**src/rtl/nrs_ls_estimator.sv**
```systemverilog
`default_nettype none
// ============================================================================
// Module      : nrs_ls_estimator
// Description : Least-squares channel estimator for a stream of received NRS
//               resource elements. Two-stage pipeline with a slot-control FSM.
// Revision    : 1.0 - initial release
// ============================================================================
module nrs_ls_estimator #(
    parameter int WIDTH_REG     = 16,
    parameter int LINES         = $clog2(WIDTH_REG),
    parameter int NRS_WIDTH_R_I = 16,
    parameter int IQ_WIDTH      = 12
) (
    input  logic                       clk,
    input  logic                       rst,
    input  logic                       slot_start,
    input  logic                       nrs_ready,
    input  logic                       in_valid,
    output logic                       in_ready,
    input  logic signed [IQ_WIDTH-1:0] in_re,
    input  logic signed [IQ_WIDTH-1:0] in_im,
    output logic [LINES-1:0]           rd_addr_est,
    input  logic [NRS_WIDTH_R_I-1:0]   nrs_est,
    output logic                       out_valid,
    output logic signed [IQ_WIDTH:0]   h_re,
    output logic signed [IQ_WIDTH:0]   h_im,
    output logic [LINES-1:0]           out_idx,
    output logic                       slot_done,
    output logic                       overflow
);

    localparam int              OW       = IQ_WIDTH + 1;
    localparam logic [LINES-1:0] LAST_IDX = LINES'(WIDTH_REG - 1);

    typedef enum logic [1:0] {
        ST_IDLE     = 2'd0,
        ST_WAIT_RDY = 2'd1,
        ST_RUN      = 2'd2,
        ST_DONE     = 2'd3
    } state_t;

    state_t                    state_q,     state_d;
    logic [LINES-1:0]          cnt_q,       cnt_d;
    logic                      overflow_q,  overflow_d;
    logic                      in_ready_q,  in_ready_d;
    logic                      s1_valid_q,  s1_valid_d;
    logic signed [IQ_WIDTH-1:0] s1_re_q,    s1_re_d;
    logic signed [IQ_WIDTH-1:0] s1_im_q,    s1_im_d;
    logic [LINES-1:0]          s1_idx_q,    s1_idx_d;
    logic                      out_valid_q, out_valid_d;
    logic signed [OW-1:0]      h_re_q,      h_re_d;
    logic signed [OW-1:0]      h_im_q,      h_im_d;
    logic [LINES-1:0]          out_idx_q,   out_idx_d;
    logic                      slot_done_q, slot_done_d;

    logic                      w_accept;
    logic                      w_sr_neg;
    logic                      w_si_neg;
    logic signed [OW-1:0]      w_re_x;
    logic signed [OW-1:0]      w_im_x;
    logic signed [OW-1:0]      w_re_sr;
    logic signed [OW-1:0]      w_im_sr;
    logic signed [OW-1:0]      w_re_si;
    logic signed [OW-1:0]      w_im_si;
    logic                      unused_nrs_bits;

    // slot_start wins over a coincident sample, so it blocks acceptance
    assign w_accept = in_valid & in_ready_q & ~slot_start;

    // Only the sign bit of each NRS half matters for a QPSK reference
    assign w_sr_neg        = nrs_est[NRS_WIDTH_R_I-1];
    assign w_si_neg        = nrs_est[NRS_WIDTH_R_I/2-1];
    assign unused_nrs_bits = ^nrs_est;

    assign w_re_x  = {s1_re_q[IQ_WIDTH-1], s1_re_q};
    assign w_im_x  = {s1_im_q[IQ_WIDTH-1], s1_im_q};
    assign w_re_sr = w_sr_neg ? -w_re_x : w_re_x;
    assign w_im_sr = w_sr_neg ? -w_im_x : w_im_x;
    assign w_re_si = w_si_neg ? -w_re_x : w_re_x;
    assign w_im_si = w_si_neg ? -w_im_x : w_im_x;

    always_comb begin
        state_d     = state_q;
        cnt_d       = cnt_q;
        overflow_d  = overflow_q;
        s1_valid_d  = 1'b0;
        s1_re_d     = s1_re_q;
        s1_im_d     = s1_im_q;
        s1_idx_d    = s1_idx_q;
        out_valid_d = 1'b0;
        slot_done_d = 1'b0;
        h_re_d      = h_re_q;
        h_im_d      = h_im_q;
        out_idx_d   = out_idx_q;

        if (slot_start) begin
            cnt_d      = '0;
            overflow_d = 1'b0;
            state_d    = nrs_ready ? ST_RUN : ST_WAIT_RDY;
        end else begin
            case (state_q)
                ST_IDLE: ;
                ST_WAIT_RDY: begin
                    if (nrs_ready) state_d = ST_RUN;
                end
                ST_RUN: begin
                    if (w_accept) begin
                        if (cnt_q == LAST_IDX) begin
                            cnt_d   = '0;
                            state_d = ST_DONE;
                        end else begin
                            cnt_d = cnt_q + LINES'(1);
                        end
                    end
                end
                ST_DONE: begin
                    if (in_valid) overflow_d = 1'b1;
                end
                default: state_d = ST_IDLE;
            endcase

            if (w_accept) begin
                s1_valid_d = 1'b1;
                s1_re_d    = in_re;
                s1_im_d    = in_im;
                s1_idx_d   = cnt_q;
            end

            // A stage-1 entry is discarded when a new slot starts underneath it
            if (s1_valid_q) begin
                out_valid_d = 1'b1;
                h_re_d      = w_re_sr + w_im_si;
                h_im_d      = w_im_sr - w_re_si;
                out_idx_d   = s1_idx_q;
                slot_done_d = (s1_idx_q == LAST_IDX);
            end
        end

        in_ready_d = (state_d == ST_RUN);
    end

    always_ff @(posedge clk or negedge rst) begin
        if (!rst) begin
            state_q     <= ST_IDLE;
            cnt_q       <= '0;
            overflow_q  <= 1'b0;
            in_ready_q  <= 1'b0;
            s1_valid_q  <= 1'b0;
            s1_re_q     <= '0;
            s1_im_q     <= '0;
            s1_idx_q    <= '0;
            out_valid_q <= 1'b0;
            h_re_q      <= '0;
            h_im_q      <= '0;
            out_idx_q   <= '0;
            slot_done_q <= 1'b0;
        end else begin
            state_q     <= state_d;
            cnt_q       <= cnt_d;
            overflow_q  <= overflow_d;
            in_ready_q  <= in_ready_d;
            s1_valid_q  <= s1_valid_d;
            s1_re_q     <= s1_re_d;
            s1_im_q     <= s1_im_d;
            s1_idx_q    <= s1_idx_d;
            out_valid_q <= out_valid_d;
            h_re_q      <= h_re_d;
            h_im_q      <= h_im_d;
            out_idx_q   <= out_idx_d;
            slot_done_q <= slot_done_d;
        end
    end

    assign in_ready    = in_ready_q;
    assign rd_addr_est = s1_idx_q;
    assign out_valid   = out_valid_q;
    assign h_re        = h_re_q;
    assign h_im        = h_im_q;
    assign out_idx     = out_idx_q;
    assign slot_done   = slot_done_q;
    assign overflow    = overflow_q;

endmodule
`default_nettype wire
```
**config.mk**
```make
export PLATFORM = asap7
export DESIGN_NAME = nrs_ls_estimator
export DESIGN_NICKNAME = d
export VERILOG_FILES = /design/src/rtl/nrs_ls_estimator.sv
export SDC_FILE = /design/constraint.sdc
export NUM_CORES = 1
export LEC_CHECK = 0
export ABC_CLOCK_PERIOD_IN_PS = 375
export BUFFER_PORTS_ARGS = -buffer_cell BUFx2_ASAP7_75t_R
export CORE_UTILIZATION = 59
export CORNER = BC
export DETAILED_ROUTE_END_ITERATION = 16
export PLACE_DENSITY = 0.87
export SLEW_MARGIN = 5
export SYNTH_ARGS = -nofsm -noshare
export SYNTH_HDL_FRONTEND = slang
export SYNTH_SLANG_ARGS = --single-unit
```
**constraint.sdc**
```tcl
# times in ps, capacitances in fF
create_clock -name clk -period 375 [get_ports clk]
set_clock_uncertainty 15 [all_clocks]
set_input_delay 56.25 -clock clk [delete_from_list [all_inputs] [get_ports clk]]
set_output_delay 56.25 -clock clk [all_outputs]
set_load 5 [all_outputs]
```
After elaboration in Yosys (flattened, before gate mapping)

Cells that the tools add are included.

$add $sub $neg: 5
Multipliers: 0
Divide/modulo/power cells: 0
$lt $le $gt $ge: 0
Eq/ne operators: 6
Shifts and indexed selects: 0
Multiplexer cells: 23
Bitwise operators: 3
Reduce and logical (&&, ||, !) cells: 8

Operators with widths:

| kind                  | number |
|---|---|
| $mux W13              | 4 |
| $neg A12 Y13          | 2 |
| $mux W4               | 4 |
| $add A13 B13 Y13      | 1 |
| $sub A13 B13 Y13      | 1 |
| $mux W2               | 5 |
| $mux W1               | 9 |
| $eq A4 B4 Y1 const B  | 2 |
| $reduce_and A2 Y1     | 4 |
| $reduce_bool A2 Y1    | 4 |
| $eq A2 B2 Y1 const B  | 3 |
| $add A4 B1 Y4 const B | 1 |
| $pmux W2 S2           | 1 |
| $and A1 B1 Y1         | 2 |
| $eq A2 B1 Y1 const B  | 1 |
| $not A1 Y1            | 1 |

Register bits after elaboration: 69
Bits in latches: 0
Memory bits (writable): 0
Memory bits (read-only): 0
Input bits: 45
Output and inout bits: 38
Logic and storage cells: 58
Memories: 0

Longest topological paths before layout

Gate-level depths: netlist of run 1.

Depth after elaboration: 6
Depth in mapped cells: 15

Least setup slack after synthesis of run 1

Ideal clock, no wire load.

Path kind: reg2reg
Start point: reg s1_re_q[0]
End point: reg h_re_q[10] (netlist: h_re[10])
Setup time: 14.7 ps
Data arrival time: 321.8 ps
Required time: 345.3 ps
Slack: 23.5 ps
Cell stages (with the launch flop): 15
Path buffers: 1
Path through: DFFASRHQNx1 > BUFx3 > INVx1 > AND2x2 > XNOR2x2 > FAx1 > FAx1 > FAx1 > INVx1 > MAJx2 > MAJx2 > OA211x2 > OA211x2 > NOR3x1 > OA31x2

Longest elaborated chain between the ends: 3

RTL lines:

| item                   | RTL line | source |
|---|---|---|
| from (decl)            | 47       | `logic signed [IQ_WIDTH-1:0] s1_re_q, s1_re_d;` |
| from (signal assigned) | 163      | `s1_re_q <= s1_re_d;` |
| $neg A12 Y13           | 77       | `assign w_re_sr = w_sr_neg ? -w_re_x : w_re_x;` |
| $mux W13 *             | 77       |  |
| $add A13 B13 Y13 *     | 132      | `h_re_d = w_re_sr + w_im_si;` |
| to (signal assigned)   | 167      | `h_re_q <= h_re_d;` |
| to (decl)              | 51       | `logic signed [OW-1:0] h_re_q, h_re_d;` |

Every way passes the cells marked *; elsewhere a longest branch is shown, timed or not.
A chain may end at the register's enable or synchronous reset.

Worst setup path in the final report of run 1

Start point: reg s1_re_q[1]
End point: reg h_im_q[12] (netlist: h_im[12])

Longest elaborated chain between the ends: 3

RTL lines:

| item                 | RTL line | source |
|---|---|---|
| $neg A12 Y13         | 79       | `assign w_re_si = w_si_neg ? -w_re_x : w_re_x;` |
| $mux W13 *           | 79       |  |
| $sub A13 B13 Y13 *   | 133      | `h_im_d = w_im_sr - w_re_si;` |
| to (signal assigned) | 168      | `h_im_q <= h_im_d;` |
| to (decl)            | 52       | `logic signed [OW-1:0] h_im_q, h_im_d;` |

Marks and branches as above.

==> summary.txt, run 1 <==
Pwr
  • Sequential share of power: 0.233
  • Switch share: 0.4129
  • Power per Cell Area: between 20000 and 25000 mW/mm2
  • Power after layout: about 2.0 mW
  • Maximum vdd drop: 6902 uV
  • Pleak: 48.37 nW
  • Combinational Power Share: 0.665
  • Clock power share: 0.102
  • Net Sw Power: 0.8252 mW
  • Internal power: between 1 and 1.5 mW

Synth
  • Synth Flop Type: DFFASRHQNx1
  • Synthesis Warnings: 1
  • Syn_area_per_cell: roughly 0.14 um2
  • Area contributors post-synth: DFFASRHQNx1 34%, XNOR2x2 10%, AO21x1 7.8%
  • Post-synth top area cell: DFFASRHQNx1
  • Seq/Total Area, Yosys: 0.3363
  • Post-synth top area share: 0.3363
  • Post-synth top cells: 68 x AO21x1, 68 x DFFASRHQNx1, 63 x INVx1
  • Synthesis-stage register bit count: between 60 and 70
  • Mapped Area: 76.65 um2
  • Syn Inst Count: approximately 560
  • Async S/R FF share, synth: 1.000
  • Unique masters post-synth: 42

Routing
  • WL final: 1332 um
  • Residual DRC count: 0
  • Starting DRT DRC Count: 97
  • Final ANT Viol Nets: 0
  • Via density: between 6 and 7
  • TritonRoute pass-1 iters: 4
  • WL per Instance: between 1.5 and 2 um
  • Via Count: 5109

Floorplanning
  • Starting Density: 0.6106
  • Core footprint: ~130 um2
  • Chip Width: roughly 13 um
  • Boundary pin count: 83
  • Die height: roughly 13 um
  • Die ar.: ~180 um2
  • Row Count: between 40 and 50

Clock network
  • Clock latency on the worst-skew pair: ~47 ps
  • Clock Sink Count: 68
  • Post-CTS sizing: 0
  • CTS tree: built
  • Worst-path clk slew: between 15 and 20 ps
  • CTS Buf Count: 9
  • CTS Buffer Depth: 2
  • Htree depth: 3
  • Hold buffer count at cts: 0
  • Setup Buffers After CTS: 0
  • Root buf cell: BUFx4

Worst setup path
  • Crit path DAT: around 370 ps
  • CP Launch Type: flop
  • Crit end category: flop
  • Max Fanout on Critical Path: 8
  • CP Class: reg -> reg
  • Required time of the critical path: 394 ps

Placement
  • Post-DP HPWL: 1065 um
  • Placer Congestion: ~0.55
  • IO Port Bufs: 68
  • Dpl cell area: 85.03 um2

Cells and area
  • Layout area overhead: 13.30%
  • Post-layout util: 0.6918
  • Antenna diodes: 0
  • NumNets Final: 731
  • Post-route cell area: a little under 90 um2
  • Fraction of layout cells with a size suffix above 1: 0.4131

Timing
  • Tmin final: roughly 360 ps
  • Tcrit/Tclk final: 0.9490
  • Max Clock Freq: approximately 2800 MHz
  • Slew Limit Headroom: 0.3037
  • Unrepaired setup endpoints after global routing: false
  • Worst hold margin: between 3 and 4 ps
  • Worst-Margin Slew: between 200 and 250 ps
  • Setup TNS: 0 ps
  • Final hold viol count: 0
  • Max-slew violation count: 0
  • # setup viols final: 0

Hold path
  • Worst hold path class: in -> reg

Global route
  • Vias in the first global route: roughly 4.8k
  • Largest net degree at the start of global routing: a little under 70
  • First-pass GRT wire length: 2222 um
  • Tot GR Track Use: 0.09504
  • Total gr overflow: 0

Flow run
  • Max-cap violations: 0

Outcome
  • Status: complete, no violations
## metal layers
metal / wire length (um) / vias to the layer above / global-route usage
M6: 0 / 0 / 0
M4: 115 / 48 / 0.02586
M3: 660 / 298 / 0.1872
M2: 500 / 2774 / 0.2148
M1: - / 1989 / -
M7: 0 / - / 0
M5: 56 / 0 / 0.03982
## placed cells by master (no fill, tap or decap), types with 5 or more instances in the layout
cell type	n
AND2x2	42
BUFx2	68
INVx1	63
NOR2x1	45
NAND2x1	28
XNOR2x2	50
AO211x2	5
FAx1	6
DFFASRHQNx1	68
OAI21x1	5
BUFx4	9
BUFx3	9
OA211x2	10
AND3x1	10
OR3x1	10
AO21x1	68
AOI211x1	5
OR2x2	12
MAJx2	10
OA21x2	25
TIEHIx1	68
XOR2x2	19
## kinds of logic after synthesis
kind of cell	synth area share
xor+xnor	0.1467
flops	0.3363
fa+ha+maj	0.03310
buf+inv	0.07286
simple gates	0.2060
compound gates	0.2045
other cells	0.0005707
## cell type report
type	count	area, um2
multi-input cells	392	45.24
clock inverters	4	0.3645
clock buffers	12	1.443
well taps	82	2.391
inverters	63	2.756
tie cells	68	2.974
flip-flops and latches	68	25.78
repair buffers	78	5.890
fillers	648	38.70
## registers in the layout, indices dropped and copies added, names as in the netlist
| name | cells |
|---|---|
| slot_done | 1 |
| out_idx | 4 |
| h_im | 12 |
| s1_valid_q | 1 |
| in_ready | 1 |
| overflow | 1 |
| cnt_q | 4 |
| h_re | 13 |
| state_q | 2 |
| rd_addr_est | 4 |
| out_valid | 1 |
| s1_re_q | 12 |
| s1_im_q | 12 |
## path summary, 6_finish.rpt
check / from / endpoint / slack [ps] / depth (start not counted)
hold / removal: in_im[10] / s1_im_q[10] / 4 / 2
min in group asynchronous: rst / overflow / 37 / 1
hold reg to reg: h_im[3] / h_im[3] / 33 / 2
max in group asynchronous: rst / h_im[8] / 260 / 1
setup reg to reg: s1_re_q[1] / h_im[12] / 19 / 12
setup / recovery: s1_re_q[1] / h_im[12] / 19 / 12
## stage by stage
step	setup WS, ps	std cells
2_1_floorplan	23.51	623
3_3_place_gp	16.17	751
3_5_place_dp	13.47	751
4_1_cts	19.79	767
5_1_grt	6.252	767
6_report	19.11	767
## power by group through the flow
stage / sequential (mW) / clock (mW) / combinational [mW]
final: 0.465 / 0.204 / 1.33
after floorplan: 0.430 / 0 / 1.22
after global placement: 0.470 / 0 / 1.31
after global routing: 0.472 / 0.215 / 1.38
after CTS: 0.466 / 0.206 / 1.33
after detailed placement: 0.473 / 0 / 1.33
## worst max-delay path: stages, from the launching register on
cell,delay (ps)
DFFASRHQNx1,68
XNOR2x2,36
FAx1,18
INVx1,12
FAx1,17
INVx1,15
FAx1,28
AOI221x1,28
OR3x1,31
AO211x2,20
AO21x1,17
XNOR2x2,21
OA21x2,14
No activity file was read; power rests on OpenSTA's default activity.
==> run 2, diff against run 1 <==
--- a/config.mk
+++ b/config.mk
@@ -5,12 +5,13 @@
 export SDC_FILE = /design/constraint.sdc
 export NUM_CORES = 1
 export LEC_CHECK = 0
+export ABC_AREA = 1
 export ABC_CLOCK_PERIOD_IN_PS = 375
 export BUFFER_PORTS_ARGS = -buffer_cell BUFx2_ASAP7_75t_R
-export CORE_UTILIZATION = 59
+export CORE_UTILIZATION = 60
 export CORNER = BC
 export DETAILED_ROUTE_END_ITERATION = 16
-export PLACE_DENSITY = 0.87
+export PLACE_DENSITY = 0.88
 export SLEW_MARGIN = 5
 export SYNTH_ARGS = -nofsm -noshare
 export SYNTH_HDL_FRONTEND = slang
==> run 2 against run 1 <==
Net effect:
- non-clock buffer count grew 1
- design area grew 8.3%
- sequential share of layout area shrank 2.3 points
- clock power shrank 7%
- area after synthesis grew 9.3%
- via count grew 7.4%
- maximum frequency shrank 0.74%
- critical path depth grew 3
- sequential power shrank 4.7%
- combinational power shrank 4%
- hold slack lost 2.6 ps
- largest cell class unchanged
- largest power group unchanged
- highest routed layer unchanged
==> summary.txt, run 2 <==
Global route
  • Total gr overflow: 0 (unchanged)
  • Vias in the first global route: 5263 (+8.6%)
  • Largest net degree at the start of global routing: 58 (-16%)
  • Tot GR Track Use: 0.09093 (-0.004105)
  • First-pass GRT wire length: 2319 um (+4.4%)

Floorplanning
  • Chip Width: 13.82 um (+3.1%)
  • Starting Density: 0.6129 (+0.002297)
  • Die ar.: 190.9 um2 (+6.3%)
  • Boundary pin count: 83 (unchanged)
  • Die height: 13.82 um (+3.1%)
  • Row Count: 43 (+4.9%)
  • Core footprint: 136.7 um2 (+8.9%)

Synth
  • Syn_area_per_cell: 0.1234 um2 (-11%)
  • Synth Flop Type: DFFASRHQNx1
  • Post-synth top cells: 124 x NOR2x1, 109 x INVx1, 68 x DFFASRHQNx1
  • Async S/R FF share, synth: 1.000 (unchanged)
  • Synthesis Warnings: 1 (unchanged)
  • Unique masters post-synth: 32 (-24%)
  • Seq/Total Area, Yosys: 0.3077 (-0.02857)
  • Post-synth top area cell: DFFASRHQNx1
  • Mapped Area: 83.76 um2 (+9.3%)
  • Most frequent cell after synthesis: NOR2x1
  • Area contributors post-synth: DFFASRHQNx1 31%, NOR2x1 13%, AO21x1 6.9%
  • Post-synth top area share: 0.3077 (-0.02857)
  • Syn Inst Count: 679 (+22%)
  • Synthesis-stage register bit count: 68 (unchanged)

Worst setup path
  • Crit end category: flop
  • Worst path slowest cell: DFFASRHQNx1
  • R2R Path End: h_im[8]
  • CP bufs+invs: 3 (+1)
  • Delay-heaviest family, CP: compound AO/OA/AOI/OAI gates
  • Crit path cell chain: XNOR2x2 > NOR2x1 > AO21x1 > FAx1 > INVx1 > FAx1 > INVx1 > FAx1 > INVx1 > AOI21x1 > OAI21x1 > OAI21x1 > NAND2x1 > XOR2x2 > AO21x1
  • Required time of the critical path: 393 ps (about the same)
  • CP max stage delay: 66 ps (-2 ps)
  • Crit path DAT: 376 ps (+2 ps)
  • CP Launch Type: flop
  • Max Fanout on Critical Path: 6 (-2)
  • Worst reg-to-reg path cell count: 15 (+3)
  • Worst r2r src: s1_re_q[0]
  • CP Class: reg -> reg
  • R2r setup slk: 16 ps (-3 ps)

Pwr
  • Net Sw Power: 0.9377 mW (+14%)
  • Power per Cell Area: 20360 mW/mm2 (-12%)
  • Switch share: 0.4896 (+0.07669)
  • Clock power share: 0.099 (-0.003)
  • Maximum vdd drop: 5548 uV (-20%)
  • Internal power: 0.9775 mW (-17%)
  • Combinational Power Share: 0.670 (+0.005)
  • Pleak: 47.90 nW (-0.98%)
  • Sequential share of power: 0.231 (-0.002)
  • Power after layout: 1.915 mW (-4.2%)

Timing
  • Max-slew violation count: 0 (unchanged)
  • Slew Limit Headroom: 0.5840 (+0.2804)
  • Max Clock Freq: 2789 MHz (-0.74%)
  • Tmin final: 358.5 ps (+2.657 ps)
  • Setup TNS: 0 ps (unchanged)
  • Unrepaired setup endpoints after global routing: false
  • Worst-Margin Slew: 133.1 ps (-89.72 ps)
  • # setup viols final: 0 (unchanged)
  • Final hold viol count: 0 (unchanged)
  • Tcrit/Tclk final: 0.9561 (+0.007085)

Hold path
  • Worst hold path class: in -> async

Cells and area
  • Max reg flops: 13 (unchanged)
  • Post-route cell area: 94.07 um2 (+8.3%)
  • Most frequent cells in the layout: 124 x NOR2x1, 109 x INVx1, 69 x BUFx2
  • Fraction of layout cells with a size suffix above 1: 0.2287 (-0.1845)
  • Layout area overhead: 12.31%
  • Post-Layout Cell Count: 895 (+17%)
  • Commonest non-fill, non-tap cell in the layout: NOR2x1
  • NumNets Final: 855 (+17%)
  • Antenna diodes: 0 (unchanged)

Clock network
  • Worst-path clk slew: 18 ps (about the same)
  • Hold buffer count at cts: 0 (unchanged)
  • CTS Buffer Depth: 2 (unchanged)
  • CTS Buf Count: 9 (unchanged)
  • Clock Sink Count: 68 (unchanged)
  • CTS tree: built
  • Clock latency on the worst-skew pair: 48 ps (about the same)
  • Htree depth: 3 (unchanged)
  • Post-CTS sizing: 0 (unchanged)
  • Root buf cell: BUFx4
  • Setup Buffers After CTS: 0 (unchanged)

Routing
  • WL per Instance: 1.497 um (-14%)
  • Residual DRC count: 0 (unchanged)
  • Final ANT Viol Nets: 0 (unchanged)
  • TritonRoute pass-1 iters: 4 (unchanged)
  • Via density: 6.133 (-7.9%)
  • Via Count: 5489 (+7.4%)
  • WL final: 1340 um (+0.60%)
  • Starting DRT DRC Count: 104 (+7.2%)

Placement
  • Inst Count DP: 879 (+17%)
  • Placer Congestion: 0.5529 (-0.18%)
  • IO Port Bufs: 68 (unchanged)
  • Post-DP HPWL: 1120 um (+5.2%)
  • Dpl cell area: 92.44 um2 (+8.7%)

Outcome
  • Status: complete, no violations

Flow run
  • Max-cap violations: 0 (unchanged)
-- run 2: logic make-up (layout without fill, tap and decap cells) --
group | count (synthesis) | in the layout | synth area share
simple gates | 238 | 238 | 0.2762
buf+inv | 145 | 208 | 0.09191
other cells | 1 | 68 | 0.0005222
compound gates | 177 | 177 | 0.2232
fa+ha+maj | 6 | 6 | 0.01462
flops | 68 | 68 | 0.3077
xor+xnor | 44 | 44 | 0.08581
-- run 2: layout make-up --
cell class,instances,area [um2]
multi-input combinational,465,50.26
fill,718,42.60
inverter,113,5.001
timing repair buffer,79,5.919
clock inverter,5,0.4082
tap,86,2.508
clock buffer,11,1.225
sequential,68,25.78
tie,68,2.974
-- run 2: worst max path at each step --
stage / startpoint / to / slack, ps / depth (start not counted)
after global placement: nrs_est[7] / h_im[8] / 18 / 16
after CTS: s1_re_q[0] / h_im[8] / 17 / 15
after global routing: s1_re_q[0] / h_im[8] / 2 / 15
final: s1_re_q[0] / h_im[8] / 16 / 15
after detailed placement: nrs_est[7] / h_im[8] / 16 / 16
after floorplan: nrs_est[15] / h_im[8] / 7 / 17
-- run 2: power by group through the flow --
| stage | Sequential, mW | Combinational [mW] | Clock (mW) |
|---|---|---|---|
| floorplan | 0.425 | 1.16 | 0 |
| global placement | 0.448 | 1.26 | 0 |
| detailed placement | 0.450 | 1.29 | 0 |
| CTS | 0.443 | 1.29 | 0.192 |
| global route | 0.449 | 1.34 | 0.200 |
| finish | 0.443 | 1.28 | 0.190 |
-- run 2: per-layer routing --
layer,wire (um),vias up,share of wire,global-route usage
M7,0,-,0,0
M6,0,0,0,0
M5,33,0,0.025,0.02366
M4,132,43,0.099,0.02721
M3,669,240,0.50,0.1813
M2,505,2948,0.38,0.2128
M1,-,2258,-,-
-- run 2: metrics by stage --
| step | hold WS (ps) | worst slack (ps) | utilization |
|---|---|---|---|
| global route | 1.518 | 1.827 | 0.6883 |
| detailed placement | 32.00 | 16.04 | 0.6763 |
| global placement | 30.75 | 17.59 | 0.6763 |
| floorplan | 24.35 | 6.590 | - |
| finish | 1.355 | 16.46 | 0.6883 |
| CTS | 3.304 | 17.01 | 0.6883 |
